## config.mk

```make
export PLATFORM = ihp-sg13g2
export DESIGN_NAME = int_replay_pipe_buffer
export DESIGN_NICKNAME = d
export VERILOG_FILES = /design/src/rtl/int_replay_pipe_buffer.sv
export SDC_FILE = /design/constraint.sdc
export NUM_CORES = 1
export LEC_CHECK = 0
export BUFFER_PORTS_ARGS = -buffer_cell sg13g2_buf_2
export CORE_ASPECT_RATIO = 1.75
export CORE_MARGIN = 17
export CORE_UTILIZATION = 35
export DETAILED_ROUTE_END_ITERATION = 8
export GPL_TIMING_DRIVEN = 0
export PLACE_DENSITY = 0.63
export SLEW_MARGIN = 20
export SYNTH_ARGS = -nofsm -noshare
export SYNTH_HDL_FRONTEND = slang
export SYNTH_SLANG_ARGS = --single-unit
export TNS_END_PERCENT = 100
```

## constraint.sdc

```tcl
create_clock -name clk -period 1.43 [get_ports clk]
set_input_delay 0.2145 -clock clk [delete_from_list [all_inputs] [get_ports clk]]
set_output_delay 0.2145 -clock clk [all_outputs]
set_load 0.05 [all_outputs]
```

## src/rtl/int_replay_pipe_buffer.sv

```systemverilog
// rtl/int_replay_pipe_buffer.sv - issue replay shift buffer with flush kill, wake-fail stall select and occupancy
module int_replay_pipe_buffer #(
    parameter int LANES = 2,
    parameter int DEPTH = 2,
    parameter int PAY_W = 64,
    parameter int TAG_W = 6,
    localparam int SW = ($clog2(DEPTH) > 1) ? $clog2(DEPTH) : 1,
    localparam int CW = $clog2(LANES * DEPTH + 1)
) (
    input  logic                     clk,
    input  logic                     rst,
    input  logic                     flush_valid,
    input  logic [TAG_W-1:0]         flush_tag,
    input  logic [TAG_W-1:0]         rob_head,
    input  logic                     hold,
    input  logic                     wake_fail_stall,
    input  logic [SW-1:0]            wake_fail_stage,
    input  logic                     wake_predict_fail,
    input  logic                     dep_replay,
    input  logic [LANES-1:0]         issue_valid,
    input  logic [LANES-1:0]         issue_poison,
    input  logic [LANES*TAG_W-1:0]   issue_tag,
    input  logic [LANES*PAY_W-1:0]   issue_payload,
    output logic                     replay_first,
    output logic [LANES-1:0]         replay_valid,
    output logic [LANES*TAG_W-1:0]   replay_tag,
    output logic [LANES*PAY_W-1:0]   replay_payload,
    output logic [LANES-1:0]         stall_valid,
    output logic [LANES*TAG_W-1:0]   stall_tag,
    output logic [LANES*PAY_W-1:0]   stall_payload,
    output logic [CW-1:0]            occupancy
);

    localparam logic [SW-1:0] LAST = SW'(DEPTH - 1);

    logic             valid_q  [DEPTH][LANES];
    logic             poison_q [DEPTH][LANES];
    logic [TAG_W-1:0] tag_q    [DEPTH][LANES];
    logic [PAY_W-1:0] pay_q    [DEPTH][LANES];
    logic             kill     [DEPTH][LANES];
    logic [SW-1:0]    sel_q;
    logic [SW-1:0]    sel_d;
    logic [TAG_W-1:0] flush_age;
    logic [TAG_W-1:0] entry_age;

    // Ages are taken relative to the ROB head so tag wrap-around compares correctly.
    always_comb begin
        flush_age = flush_tag - rob_head;
        entry_age = '0;
        for (int d = 0; d < DEPTH; d++) begin
            for (int l = 0; l < LANES; l++) begin
                entry_age  = tag_q[d][l] - rob_head;
                kill[d][l] = flush_valid && (entry_age > flush_age);
            end
        end
    end

    always_comb begin
        sel_d = sel_q;
        if (wake_predict_fail) begin
            sel_d = LAST;
        end else if (flush_valid) begin
            sel_d = sel_q;
        end else if (wake_fail_stall) begin
            if (int'(wake_fail_stage) >= DEPTH) begin
                sel_d = LAST;
            end else begin
                sel_d = wake_fail_stage;
            end
        end
    end

    always_ff @(posedge clk) begin
        if (rst) begin
            for (int d = 0; d < DEPTH; d++) begin
                for (int l = 0; l < LANES; l++) begin
                    valid_q[d][l]  <= 1'b0;
                    poison_q[d][l] <= 1'b0;
                    tag_q[d][l]    <= '0;
                    pay_q[d][l]    <= '0;
                end
            end
            sel_q <= LAST;
        end else begin
            if (flush_valid || hold) begin
                for (int d = 0; d < DEPTH; d++) begin
                    for (int l = 0; l < LANES; l++) begin
                        if (kill[d][l]) begin
                            valid_q[d][l] <= 1'b0;
                        end
                    end
                end
            end else if (wake_fail_stall) begin
                for (int d = 0; d < DEPTH; d++) begin
                    for (int l = 0; l < LANES; l++) begin
                        if ((SW'(d) == sel_q) && !poison_q[d][l]) begin
                            valid_q[d][l] <= 1'b0;
                        end
                    end
                end
            end else begin
                // Stage 0 takes the new issue group unless the group is being dropped.
                for (int l = 0; l < LANES; l++) begin
                    if (dep_replay) begin
                        valid_q[0][l] <= 1'b0;
                    end else begin
                        valid_q[0][l]  <= issue_valid[l];
                        poison_q[0][l] <= issue_poison[l];
                        tag_q[0][l]    <= issue_tag[l*TAG_W +: TAG_W];
                        pay_q[0][l]    <= issue_payload[l*PAY_W +: PAY_W];
                    end
                    for (int d = 1; d < DEPTH; d++) begin
                        valid_q[d][l]  <= valid_q[d-1][l];
                        poison_q[d][l] <= poison_q[d-1][l];
                        tag_q[d][l]    <= tag_q[d-1][l];
                        pay_q[d][l]    <= pay_q[d-1][l];
                    end
                end
            end
            sel_q <= sel_d;
        end
    end

    always_comb begin
        replay_valid   = '0;
        replay_tag     = '0;
        replay_payload = '0;
        stall_valid    = '0;
        stall_tag      = '0;
        stall_payload  = '0;
        for (int l = 0; l < LANES; l++) begin
            replay_valid[l]                  = valid_q[DEPTH-1][l];
            replay_tag[l*TAG_W +: TAG_W]     = tag_q[DEPTH-1][l];
            replay_payload[l*PAY_W +: PAY_W] = pay_q[DEPTH-1][l];
            for (int d = 0; d < DEPTH; d++) begin
                if (SW'(d) == sel_q) begin
                    stall_valid[l]                  = valid_q[d][l] && !poison_q[d][l];
                    stall_tag[l*TAG_W +: TAG_W]     = tag_q[d][l];
                    stall_payload[l*PAY_W +: PAY_W] = pay_q[d][l];
                end
            end
        end
    end

    always_comb begin
        occupancy    = '0;
        replay_first = 1'b0;
        for (int d = 0; d < DEPTH; d++) begin
            for (int l = 0; l < LANES; l++) begin
                occupancy    = occupancy + CW'(valid_q[d][l] && !poison_q[d][l]);
                replay_first = replay_first | (valid_q[d][l] && !poison_q[d][l]);
            end
        end
    end

endmodule
```

## ihp-sg13g2_excerpts/config.mk

```make
# From ihp-sg13g2/config.mk (excerpt)
# A value set with ?= is a default, which the design's own settings replace.
export DONT_USE_CELLS += \
sg13g2_lgcp_1 \
sg13g2_sighold \
sg13g2_slgcp_1 \
sg13g2_dfrbp_2
export MIN_ROUTING_LAYER    ?= Metal2
export MAX_ROUTING_LAYER    ?= Metal5
```

## ihp-sg13g2_excerpts/tech.lef

```lef
# From ihp-sg13g2/lef/sg13g2_tech.lef (excerpt)
LAYER Metal2
  TYPE ROUTING ;
  DIRECTION VERTICAL ;
  PITCH 0.48 ;
  WIDTH 0.20 ;
END Metal2
LAYER Metal3
  TYPE ROUTING ;
  DIRECTION HORIZONTAL ;
  PITCH 0.42 ;
  WIDTH 0.20 ;
END Metal3
LAYER Metal4
  TYPE ROUTING ;
  DIRECTION VERTICAL ;
  PITCH 0.48 ;
  WIDTH 0.20 ;
END Metal4
LAYER Metal5
  TYPE ROUTING ;
  DIRECTION HORIZONTAL ;
  PITCH 0.42 ;
  WIDTH 0.20 ;
END Metal5
# From ihp-sg13g2/lef/sg13g2_stdcell.lef (excerpt)
SITE CoreSite
  CLASS CORE ;
  SIZE 0.48 BY 3.78 ;
END CoreSite
```

## ihp-sg13g2_excerpts/setRC.tcl

```tcl
# From ihp-sg13g2/setRC.tcl (excerpt)
# kohm/um and pF/um, for estimates until the routed wires are extracted.
set_layer_rc -layer Metal2 -resistance 2.53519E-03 -capacitance 1.69121E-04
set_layer_rc -layer Metal3 -resistance 1.54329E-03 -capacitance 1.82832E-04
set_layer_rc -layer Metal4 -resistance 6.31424E-04 -capacitance 1.66454E-04
set_layer_rc -layer Metal5 -resistance 6.84051E-04 -capacitance 8.57431E-05
set_wire_rc -signal -resistance 2.07259E-03 -capacitance 1.73072E-04
set_wire_rc -clock -resistance 2.48603E-03 -capacitance 1.44812E-04
```

## ihp-sg13g2_excerpts/cells.lib

```liberty
/* An excerpt, not the whole library; the values are those that the flow read. It holds, for a
   selection of cell families, the type with the most total area after synthesis (run 1). It also
   covers part of the worst setup path after layout (run 1). Some of that path's arcs have their
   delay table, in full. Where several tables fit an arc's edges, the slowest sets its delay; tables
   that set no delay on this path are left out. The other tables are samples, cut to their first
   index points. Everything else is left out. */
/* ihp-sg13g2/lib/sg13g2_stdcell_typ_1p20V_25C.lib */
library (sg13g2_stdcell_typ_1p20V_25C) {
  delay_model : table_lookup;
  capacitive_load_unit (1,pf);
  leakage_power_unit : "1pW";
  time_unit : "1ns";
  voltage_unit : "1V";
  nom_temperature : 25;
  nom_voltage : 1.2;
  operating_conditions (sg13g2_stdcell_typ_1p20V_25C) {
    process : 1;
    temperature : 25;
    voltage : 1.2;
  }
  lu_table_template (TIMING_DELAY_7x7ds1) {
    variable_1 : input_net_transition;
    variable_2 : total_output_net_capacitance;
  }
  power_lut_template (passive_POWER_7x1ds1) {
    variable_1 : input_transition_time;
  }
  cell (sg13g2_a22oi_1) {
    area : 10.8486;
    cell_leakage_power : 138.865;
    pin (Y) {
      direction : "output";
      function : "!((A1*A2)+(B1*B2))";
      timing () {
        related_pin : "B2";
        timing_sense : negative_unate;
        timing_type : combinational;
        when : "(A1 * !A2)";
        cell_fall (TIMING_DELAY_7x7ds1) {
          index_1 ("0.0186, 0.0966, 0.174, 0.3294, 0.6408, 1.263, 2.5074");
          index_2 ("0.001, 0.0234, 0.039, 0.0648, 0.108, 0.18, 0.3");
          values ( \
            "0.0346027, 0.128508, 0.192537, 0.297978, 0.474808, 0.768829, 1.25867", \
            "0.0598503, 0.170419, 0.23514, 0.340913, 0.517417, 0.811947, 1.30177", \
            "0.0741788, 0.206527, 0.275347, 0.382694, 0.559502, 0.853616, 1.34394", \
            "0.0935818, 0.263053, 0.343488, 0.461037, 0.642365, 0.936887, 1.42612", \
            "0.1207, 0.346919, 0.449692, 0.590871, 0.795374, 1.10384, 1.59528", \
            "0.156251, 0.466003, 0.601299, 0.786018, 1.0386, 1.39681, 1.92503", \
            "0.202641, 0.623543, 0.812434, 1.06019, 1.39482, 1.84742, 2.47895" \
          );
        }
      }
    }
    pin (A1) {
      direction : "input";
      capacitance : 0.00310361;
    }
    pin (A2) {
      direction : "input";
      capacitance : 0.00309569;
    }
    pin (B1) {
      direction : "input";
      capacitance : 0.00303787;
    }
    pin (B2) {
      direction : "input";
      capacitance : 0.00301539;
    }
  }
  cell (sg13g2_and2_1) {
    area : 9.072;
    pin (X) {
      direction : "output";
      function : "(A*B)";
      timing () {
        related_pin : "A";
        timing_sense : positive_unate;
        timing_type : combinational;
        cell_rise (TIMING_DELAY_7x7ds1) {
          index_1 ("0.0186, 0.0966, 0.174, 0.3294, 0.6408, 1.263, 2.5074");
          index_2 ("0.001, 0.0234, 0.039, 0.0648, 0.108, 0.18, 0.3");
          values ( \
            "0.0662975, 0.135082, 0.178785, 0.250414, 0.370133, 0.569514, 0.901405", \
            "0.0984872, 0.168245, 0.211872, 0.283658, 0.403311, 0.603293, 0.934841", \
            "0.119611, 0.190195, 0.234048, 0.305842, 0.425474, 0.624939, 0.957404", \
            "0.149466, 0.222967, 0.266575, 0.337999, 0.457728, 0.657588, 0.989787", \
            "0.189275, 0.270038, 0.31354, 0.384691, 0.503639, 0.703789, 1.03538", \
            "0.24278, 0.336912, 0.380839, 0.4522, 0.570777, 0.769751, 1.10164", \
            "0.314294, 0.430414, 0.478318, 0.550556, 0.670703, 0.870141, 1.2022" \
          );
        }
      }
    }
    pin (A) {
      direction : "input";
      capacitance : 0.00254256;
    }
    pin (B) {
      direction : "input";
      capacitance : 0.00253612;
    }
  }
  cell (sg13g2_buf_4) {
    area : 14.5152;
    pin (X) {
      direction : "output";
      function : "A";
      timing () {
        related_pin : "A";
        timing_sense : positive_unate;
        timing_type : combinational;
        cell_rise (TIMING_DELAY_7x7ds1) {
          index_1 ("0.0186, 0.0966, 0.174, 0.3294, 0.6408, 1.263, 2.5074");
          index_2 ("0.001, 0.0936, 0.156, 0.2592, 0.432, 0.72, 1.2");
          values ( \
            "0.0708627, 0.146472, 0.190494, 0.262318, 0.382614, 0.582578, 0.915767", \
            "0.112562, 0.189354, 0.233147, 0.305124, 0.425221, 0.625319, 0.958699", \
            "0.142069, 0.221334, 0.264958, 0.336668, 0.456993, 0.657009, 0.989728", \
            "0.186016, 0.270647, 0.313167, 0.384914, 0.504516, 0.704125, 1.03711", \
            "0.250398, 0.343617, 0.387176, 0.458528, 0.576566, 0.774763, 1.10751", \
            "0.343592, 0.452729, 0.497676, 0.567669, 0.685707, 0.882699, 1.21466", \
            "0.476174, 0.609273, 0.659483, 0.731131, 0.84833, 1.04444, 1.3752" \
          );
        }
      }
    }
    pin (A) {
      direction : "input";
      capacitance : 0.00370215;
    }
  }
  cell (sg13g2_dfrbpq_1) {
    area : 48.9888;
    cell_leakage_power : 510.516;
    pin (Q) {
      direction : "output";
      function : "IQ";
    }
    pin (CLK) {
      direction : "input";
      capacitance : 0.00276968;
      internal_power () {
        rise_power (passive_POWER_7x1ds1) {
          index_1 ("0.0186, 0.0966, 0.174");
          values ( \
            "0.0110468, 0.0106605, 0.0106869" \
          );
        }
      }
    }
    pin (D) {
      direction : "input";
      capacitance : 0.00141962;
    }
    pin (RESET_B) {
      direction : "input";
      capacitance : 0.00508666;
    }
    ff (IQ,IQN) {
      clear : "RESET_B'";
      clocked_on : "CLK";
      next_state : "D";
    }
  }
  cell (sg13g2_mux2_1) {
    area : 18.144;
    cell_leakage_power : 246.339;
    pin (X) {
      direction : "output";
      function : "(!S*A0)+(S*A1)";
    }
    pin (A0) {
      direction : "input";
      capacitance : 0.00278055;
    }
    pin (A1) {
      direction : "input";
      capacitance : 0.00288461;
    }
    pin (S) {
      direction : "input";
      capacitance : 0.00505031;
    }
  }
}
```

# [Use of the excerpt's cells after synthesis (run 1)]
[synth_cell_usage] cell_type="dfrbpq_1" count=289 total_area_um2=14157.8
[synth_cell_usage] cell_type="mux2_1" count=138 total_area_um2=2503.9
[synth_cell_usage] cell_type="a22oi_1" count=147 total_area_um2=1594.7
[synth_cell_usage] cell_type="buf_4" count=5 total_area_um2=72.6
[synth_cell_usage] cell_type="and2_1" count=7 total_area_um2=63.5
[synth_cell_usage] cell_type="other types (34)" count=923 total_area_um2=7863.6
[synth_cell_usage] cell_type="total" count=1509 total_area_um2=26256.1

# [Worst setup path after layout (run 1), arc by arc]
# Extracted parasitics: loads include the wires, and delays are computed at the effective capacitance, not at the whole load.
[layout_path_start] path_kind="input to register" input_arrival_ns=0.2145
[layout_arcs] cell_type="buf_4" pins="A->X" edges="rise->rise" wire_delay_in_ns=0.0001 in_slew_ns=0.0002 fanout=3 load_pF=0.0309 arc_delay_ns=0.0850 out_arrival_ns=0.2995
[layout_arcs] cell_type="buf_8" pins="A->X" edges="rise->rise" wire_delay_in_ns=0.0007 in_slew_ns=0.0453 fanout=3 load_pF=0.0168 arc_delay_ns=0.0750 out_arrival_ns=0.3752
[layout_arcs] cell_type="buf_4" pins="A->X" edges="rise->rise" wire_delay_in_ns=0.0001 in_slew_ns=0.0229 fanout=8 load_pF=0.0372 arc_delay_ns=0.1025 out_arrival_ns=0.4778
[layout_arcs] cell_type="nand2b_2" pins="A_N->Y" edges="rise->rise" wire_delay_in_ns=0.0004 in_slew_ns=0.0520 fanout=6 load_pF=0.0253 arc_delay_ns=0.1210 out_arrival_ns=0.5993
[layout_arcs] cell_type="and2_1" pins="A->X" edges="rise->rise" wire_delay_in_ns=0.0003 in_slew_ns=0.0666 fanout=2 load_pF=0.0076 arc_delay_ns=0.1067 out_arrival_ns=0.7063
[layout_arcs] cell_type="a21oi_1" pins="A2->Y" edges="rise->fall" wire_delay_in_ns=0.0000 in_slew_ns=0.0451 fanout=1 load_pF=0.0045 arc_delay_ns=0.0687 out_arrival_ns=0.7750
[layout_arcs] cell_type="a221oi_1" pins="A2->Y" edges="fall->rise" wire_delay_in_ns=0.0000 in_slew_ns=0.0478 fanout=2 load_pF=0.0117 arc_delay_ns=0.2257 out_arrival_ns=1.0008
[layout_arcs] cell_type="buf_1" pins="A->X" edges="rise->rise" wire_delay_in_ns=0.0002 in_slew_ns=0.2076 fanout=1 load_pF=0.0041 arc_delay_ns=0.1194 out_arrival_ns=1.1204
[layout_arcs] cell_type="o21ai_1" pins="A1->Y" edges="rise->fall" wire_delay_in_ns=0.0000 in_slew_ns=0.0337 fanout=1 load_pF=0.0038 arc_delay_ns=0.0636 out_arrival_ns=1.1841
[layout_arcs] cell_type="o21ai_1" pins="B1->Y" edges="fall->rise" wire_delay_in_ns=0.0000 in_slew_ns=0.0574 fanout=1 load_pF=0.0128 arc_delay_ns=0.0841 out_arrival_ns=1.2682
[layout_arcs] cell_type="a22oi_1" pins="B2->Y" edges="rise->fall" wire_delay_in_ns=0.0002 in_slew_ns=0.1578 fanout=2 load_pF=0.0141 arc_delay_ns=0.1459 out_arrival_ns=1.4143
[layout_arcs] cell_type="o21ai_1" pins="A2->Y" edges="fall->rise" wire_delay_in_ns=0.0003 in_slew_ns=0.1236 fanout=1 load_pF=0.0039 arc_delay_ns=0.1173 out_arrival_ns=1.5319
[layout_arcs] cell_type="a21oi_1" pins="A1->Y" edges="rise->fall" wire_delay_in_ns=0.0000 in_slew_ns=0.0888 fanout=1 load_pF=0.0054 arc_delay_ns=0.0868 out_arrival_ns=1.6187
[layout_path_end] t_arrival_ns=1.6188 required_time_ns=1.5750 setup_slack_ns=-0.0438

==> results of run 1 <==
-- how the worst max path moves through the flow --
stage / from / endpoint / slack (ns) / cells after the start
floorplan: flush_tag[1] / valid_q[0][3] / 0.03 / 10
global placement: flush_valid / tag_q[0][8] / -0.58 / 8
detailed placement: flush_valid / tag_q[0][8] / -1.23 / 11
CTS: tag_q[0][1] / valid_q[0][0] / -0.09 / 10
global route: tag_q[0][1] / valid_q[0][0] / -0.13 / 11
finish: rob_head[1] / valid_q[0][0] / -0.04 / 13
-- worst min-delay path, stage by stage --
cell and delay, ns:
buf_2 0.06, nand2_1 0.03, o21ai_1 0.03
-- cell type report --
class,instances,area (um2),share of cell area
buffer,113,1580,0.0413
inverter,157,860,0.0226
clock inverter,1,5.44,0.000143
tie,289,2100,0.0550
multi-input combinational,943,10300,0.269
timing repair buffer,602,6900,0.181
clock buffer,50,2270,0.0595
sequential,289,14200,0.372
-- flip-flops by register name (all words and copies together) (netlist names) --
signal,cells
pay_q,256
sel_q,1
tag_q,24
poison_q,4
valid_q,4
-- Yosys cell counts, drive strengths merged, types with 3 or more instances --
cell and n:
buf 119, nor3 12, nor2b 18, nor2 21, o21ai 171, xor2 8, and3 3, inv 157
dfrbpq 289, or2 5, nand2b 166, and2 7, nand2 158, a22oi 147, xnor2 27, nor4 3
nand4 3, a21oi 20, a221oi 9, nand3 11, or3 5, a21o 6, mux2 138
-- kinds of logic after synthesis --
group           count (synthesis)  synth area share
buf+inv                       276            0.0739
simple gates                  417             0.136
other cells                     1          0.000276
flops                         289             0.539
xor+xnor                       35            0.0193
mux                           138            0.0954
compound gates                353             0.135
-- report_power, final --
| group | switching (mW) | internal [mW] |
|---|---|---|
| Combinational | 0.711 | 0.581 |
| Clock | 2.55 | 5.09 |
| Sequential | 0.0546 | 11.1 |
-- stage by stage --
step           utilization  cell area, um2  instances  TNS [ns]
5_1_grt              0.515           38100       2444     -1.69
6_report             0.515           38100       2444   -0.0494
3_3_place_gp         0.437           32400       2242    -78.12
3_5_place_dp         0.447           33100       2342   -223.70
2_1_floorplan            -           28400       1797         0
4_1_cts              0.504           37300       2423    -0.344
-- layer usage --
metal | up-vias | routed length (um)
Metal2 | 6310 | 43400
Metal4 | 0 | 2880
Metal3 | 344 | 34700
Metal5 | - | 0
Metal1 | 6897 | -
-- what timing repair did --
action                                  in CTS  in global routing
setup buffers                               32                 27
gates resized for setup                    287                115
hold endpoints to repair                     0                  0
pin swaps                                   34                 37
endpoints found under the setup margin     406                248
==> results.cfg, run 1 <==
[detailed_routing]
viasPerCell = 5.54
firstDrtPassIters = 5
first_iter_violations = 722
wire_per_inst_um = 33.1
vias = 13600
drc = 0
ant_nets = 0
routed_wirelength_um = 81000

[setup_path]
crit_path_cell_trace = buf_4 > buf_8 > buf_4 > nand2b_2 > and2_1 > a21oi_1 > a221oi_1 > buf_1 > o21ai_1 > o21ai_1 > a22oi_1 > o21ai_1 > a21oi_1
reg2regPathDepth = 11
critPathRequiredTime_ns = 1.57
cp_max_fo = 8
crit_type = in -> reg
end_kind = flip-flop
cp.arrival_ns = 1.62
crit_buf_inv = 4
cpMaxStageDelayCell = a221oi_1
r2r-start = tag_q[0][1]
r2r-end = valid_q[0][0]
rrSetupSlack_ns = -0.02
start_kind = input pin
slowest_delay_ns = 0.23
cpMostUsedCell = o21ai_1
critPathTopFamily = compound AO/OA/AOI/OAI gates

[synthesis]
synth_area_per_cell_um2 = 17.4
synth_area_um2 = 26300
ys_seq_area_frac = 0.539
yosysWarnings = 1
synthFlopType = dfrbpq_1
syn_inst = 1509
synthDistinctLibCells = 39
synth_top_area_cell = dfrbpq_1
yosys-top-cells-area = dfrbpq_1, mux2_1, a22oi_1
ys_seq_elements = 289
synth_top_area_share = 0.539

[final_layout]
area_growth_pct = 45.2
diodes = 0
num-fill-cells = 4231
nets = 2605
final_common_cell = buf_2
drive_above_1_share = 0.276
final_cell_mix = buf_2, tiehi, dfrbpq_1

[hold_path]
min_to = pay_q[0][74]
hp-class = in -> reg
hold_depth = 3
min_from = issue_payload[10]

[global_routing]
grt_util_metal3 = 0.165
grt_pass1_vias = 13900
grt.busiest_layer = Metal2
grt_start_max_net_pins = 9
grt_pass1_wl_um = 115000
grt_use_total = 0.109
antenna_found_initial = 0
use_metal2 = 0.278
grt_util_metal4 = 0.00250
grt_overflow = 0

[die]
design.die.area_um2 = 95500
core-area_um2 = 74100
num_rows = 95
initial_core_util = 0.354
die_w_um = 241
taps = 0
die_h_um = 396
ios = 452

[clocking]
cts.sinks = 289
cts_root_buf = buf_16
numCtsBuffers = 46
cts_tree = done
clk_latency_ns = 0.27
clkTransAtPathRegs_ns = 0.03
htreeDepth = 3
clockBufferDepth = 3
holdBufCountCts = 0

[timing]
finalSetupViolations = 2
fmax_mhz = 679
tightest_slew_ns = 0.268
finalHoldViolations = 0
slew_headroom = 0.893
drv_fanout = 0
finalCritPeriodShare = 1.03
setup_ws_ns = -0.0438
timing.final.max_slew_violations = 0
whs_ns = 0.101
period_minus_slack_ns = 1.47
rsz0062_at_grt = true
clock_skew_ns = 0.00497

[flow_run]
maxCapViolations = 0

[placed_design]
pre_cts_ws_ns = -1.23
gp_congestion = 0.651
hpwl_um = 66200
portBuffers = 445

[status]
status = complete, but fails checks
violations = negative setup slack

[pwr]
p_leak_nw = 2530
powerDensity_nw_per_um2 = 526
p_total_mw = 20.1
peakVddDrop_uv = 13200
(Power assumes the default switching activity.)
==> inputs of run 2 (changes only) <==
- MAX_ROUTING_LAYER: unset -> Metal4
==> run 2 against run 1 <==
Net effect:
- final cell count is essentially flat
- the flow still finishes with violations (negative setup slack)
- clock-buffer cell count is the same
- power hardly changed
- critical path type unchanged
- critical endpoint unchanged
- combinational power hardly changed
- sequential share of layout area about the same
==> results.cfg, run 2 (same netlist as run 1, synthesis figures left out) <==
[detailed_routing]
dr_wl_metal4_um = 2890
ant_nets = 0
wire_per_inst_um = 33.2
routed_wirelength_um = 81100
firstDrtPassIters = 5
viasPerCell = 5.52
vias = 13500
route.metal3.wl_um = 34700
first_iter_violations = 727
metal2_length_um = 43500
drc = 0

[global_routing]
grt_pass1_wl_um = 115000
grt_util_metal4 = 0.00344
use_metal2 = 0.277
grt_util_metal3 = 0.165
grt.busiest_layer = Metal2
antenna_found_initial = 0
grt_pass1_vias = 14100
grt_start_max_net_pins = 9
grt_use_total = 0.150
grt_overflow = 0

[die]
taps = 0
initial_core_util = 0.354
ios = 452
die_w_um = 241
design.die.area_um2 = 95500
die_h_um = 396
core-area_um2 = 74100
num_rows = 95

[clocking]
cts_root_buf = buf_16
numCtsBuffers = 46
htreeDepth = 3
clkTransAtPathRegs_ns = 0.03
cts.sinks = 289
clk_latency_ns = 0.27
clockBufferDepth = 3
holdBufCountCts = 0
cts_tree = done

[final_layout]
reg_top3 = pay_q (256), tag_q (24)
diodes = 0
final_common_cell = buf_2
fin_util = 0.515
drive_above_1_share = 0.276
nets = 2606
stdcell_area_um2 = 38200
largest_register_ffs = 256
final_cell_mix = buf_2, tiehi, dfrbpq_1
largest-register = pay_q
final_cells = 2445
area_growth_pct = 45.3

[setup_path]
cp.arrival_ns = 1.61
cp_max_fo = 8
r2r-end = valid_q[0][0]
critPathRequiredTime_ns = 1.57
rrSetupSlack_ns = -0.02
r2r-start = tag_q[0][1]
end_kind = flip-flop
crit_type = in -> reg
crit_start = rob_head[1]
reg2regPathDepth = 11
start_kind = input pin

[status]
violations = negative setup slack
status = complete, but fails checks

[pwr]
p_sw_mw = 3.31
peakVddDrop_uv = 13200
powerDensity_nw_per_um2 = 526
p_total_mw = 20.1
seqPwrFrac = 0.555
internal_power_mw = 16.8
swShare = 0.165
combPwrFrac = 0.064
clockPowerShare = 0.380
p_leak_nw = 2530

[placed_design]
hpwl_um = 66200
gp_congestion = 0.824
dp_cells = 2342
place_area_um2 = 33100
portBuffers = 445
pre_cts_ws_ns = -1.23

[timing]
setup_tns_ns = -0.0406
period_minus_slack_ns = 1.47
clock_skew_ns = 0.00537
slew_headroom = 0.884
rsz0062_at_grt = true
drv_fanout = 0
finalCritPeriodShare = 1.03
finalHoldViolations = 0
timing.final.max_slew_violations = 0
tightest_slew_ns = 0.291
whs_ns = 0.100
finalSetupViolations = 1
fmax_mhz = 680
setup_ws_ns = -0.0406

[hold_path]
hp-class = in -> reg
hold_depth = 3
min_to = pay_q[0][74]
min_from = issue_payload[10]

[flow_run]
maxCapViolations = 0
-- run 2: worst max-delay path by stage --
stage | slack (ns) | cells past startpoint | end
2_1_floorplan | 0.03 | 10 | valid_q[0][3]
3_5_place_dp | -1.23 | 11 | tag_q[0][8]
3_3_place_gp | -0.58 | 8 | tag_q[0][8]
5_1_grt | -0.13 | 11 | valid_q[0][0]
4_1_cts | -0.09 | 10 | valid_q[0][0]
6_report | -0.04 | 14 | valid_q[0][0]
-- run 2: worst max-delay path: stages --
cell	delay, ns
buf_4	0.07
buf_8	0.08
buf_4	0.09
nand2b_2	0.11
a221oi_1	0.13
buf_2	0.12
buf_1	0.07
o21ai_1	0.07
o21ai_1	0.10
xnor2_1	0.15
nand2_1	0.07
a22oi_1	0.15
o21ai_1	0.10
a21oi_1	0.09
-- run 2: repair_timing --
| item | in CTS | in global routing |
|---|---|---|
| endpoints found under the setup margin | 406 | 247 |
| setup buffers | 32 | 28 |
| resized for setup | 287 | 115 |
| pin swaps | 34 | 38 |
| endpoints found under the hold margin | 0 | 0 |
-- run 2: final cells by class --
type / count / area (um2)
Multi-Input combinational cell: 943 / 10300
Buffer: 113 / 1570
Timing Repair Buffer: 603 / 6920
Sequential cell: 289 / 14200
Fill cell: 4228 / 36000
Clock buffer: 50 / 2270
Tie cell: 289 / 2100
Clock inverter: 1 / 5.44
Inverter: 157 / 860
-- run 2: metal layers --
metal / share of wire / up-vias
Metal5: 0 / -
Metal4: 0.036 / 0
Metal3: 0.43 / 332
Metal2: 0.54 / 6258
Metal1: - / 6902
-- run 2: power groups by stage --
stage	sequential, mW	clock, mW	combinational (mW)
6_report	11.1	7.63	1.29
5_1_grt	11.1	8.01	1.40
4_1_cts	11.1	7.73	1.24
3_5_place_dp	11.2	0	1.13
3_3_place_gp	11.2	0	1.05
2_1_floorplan	11.2	0	0.659
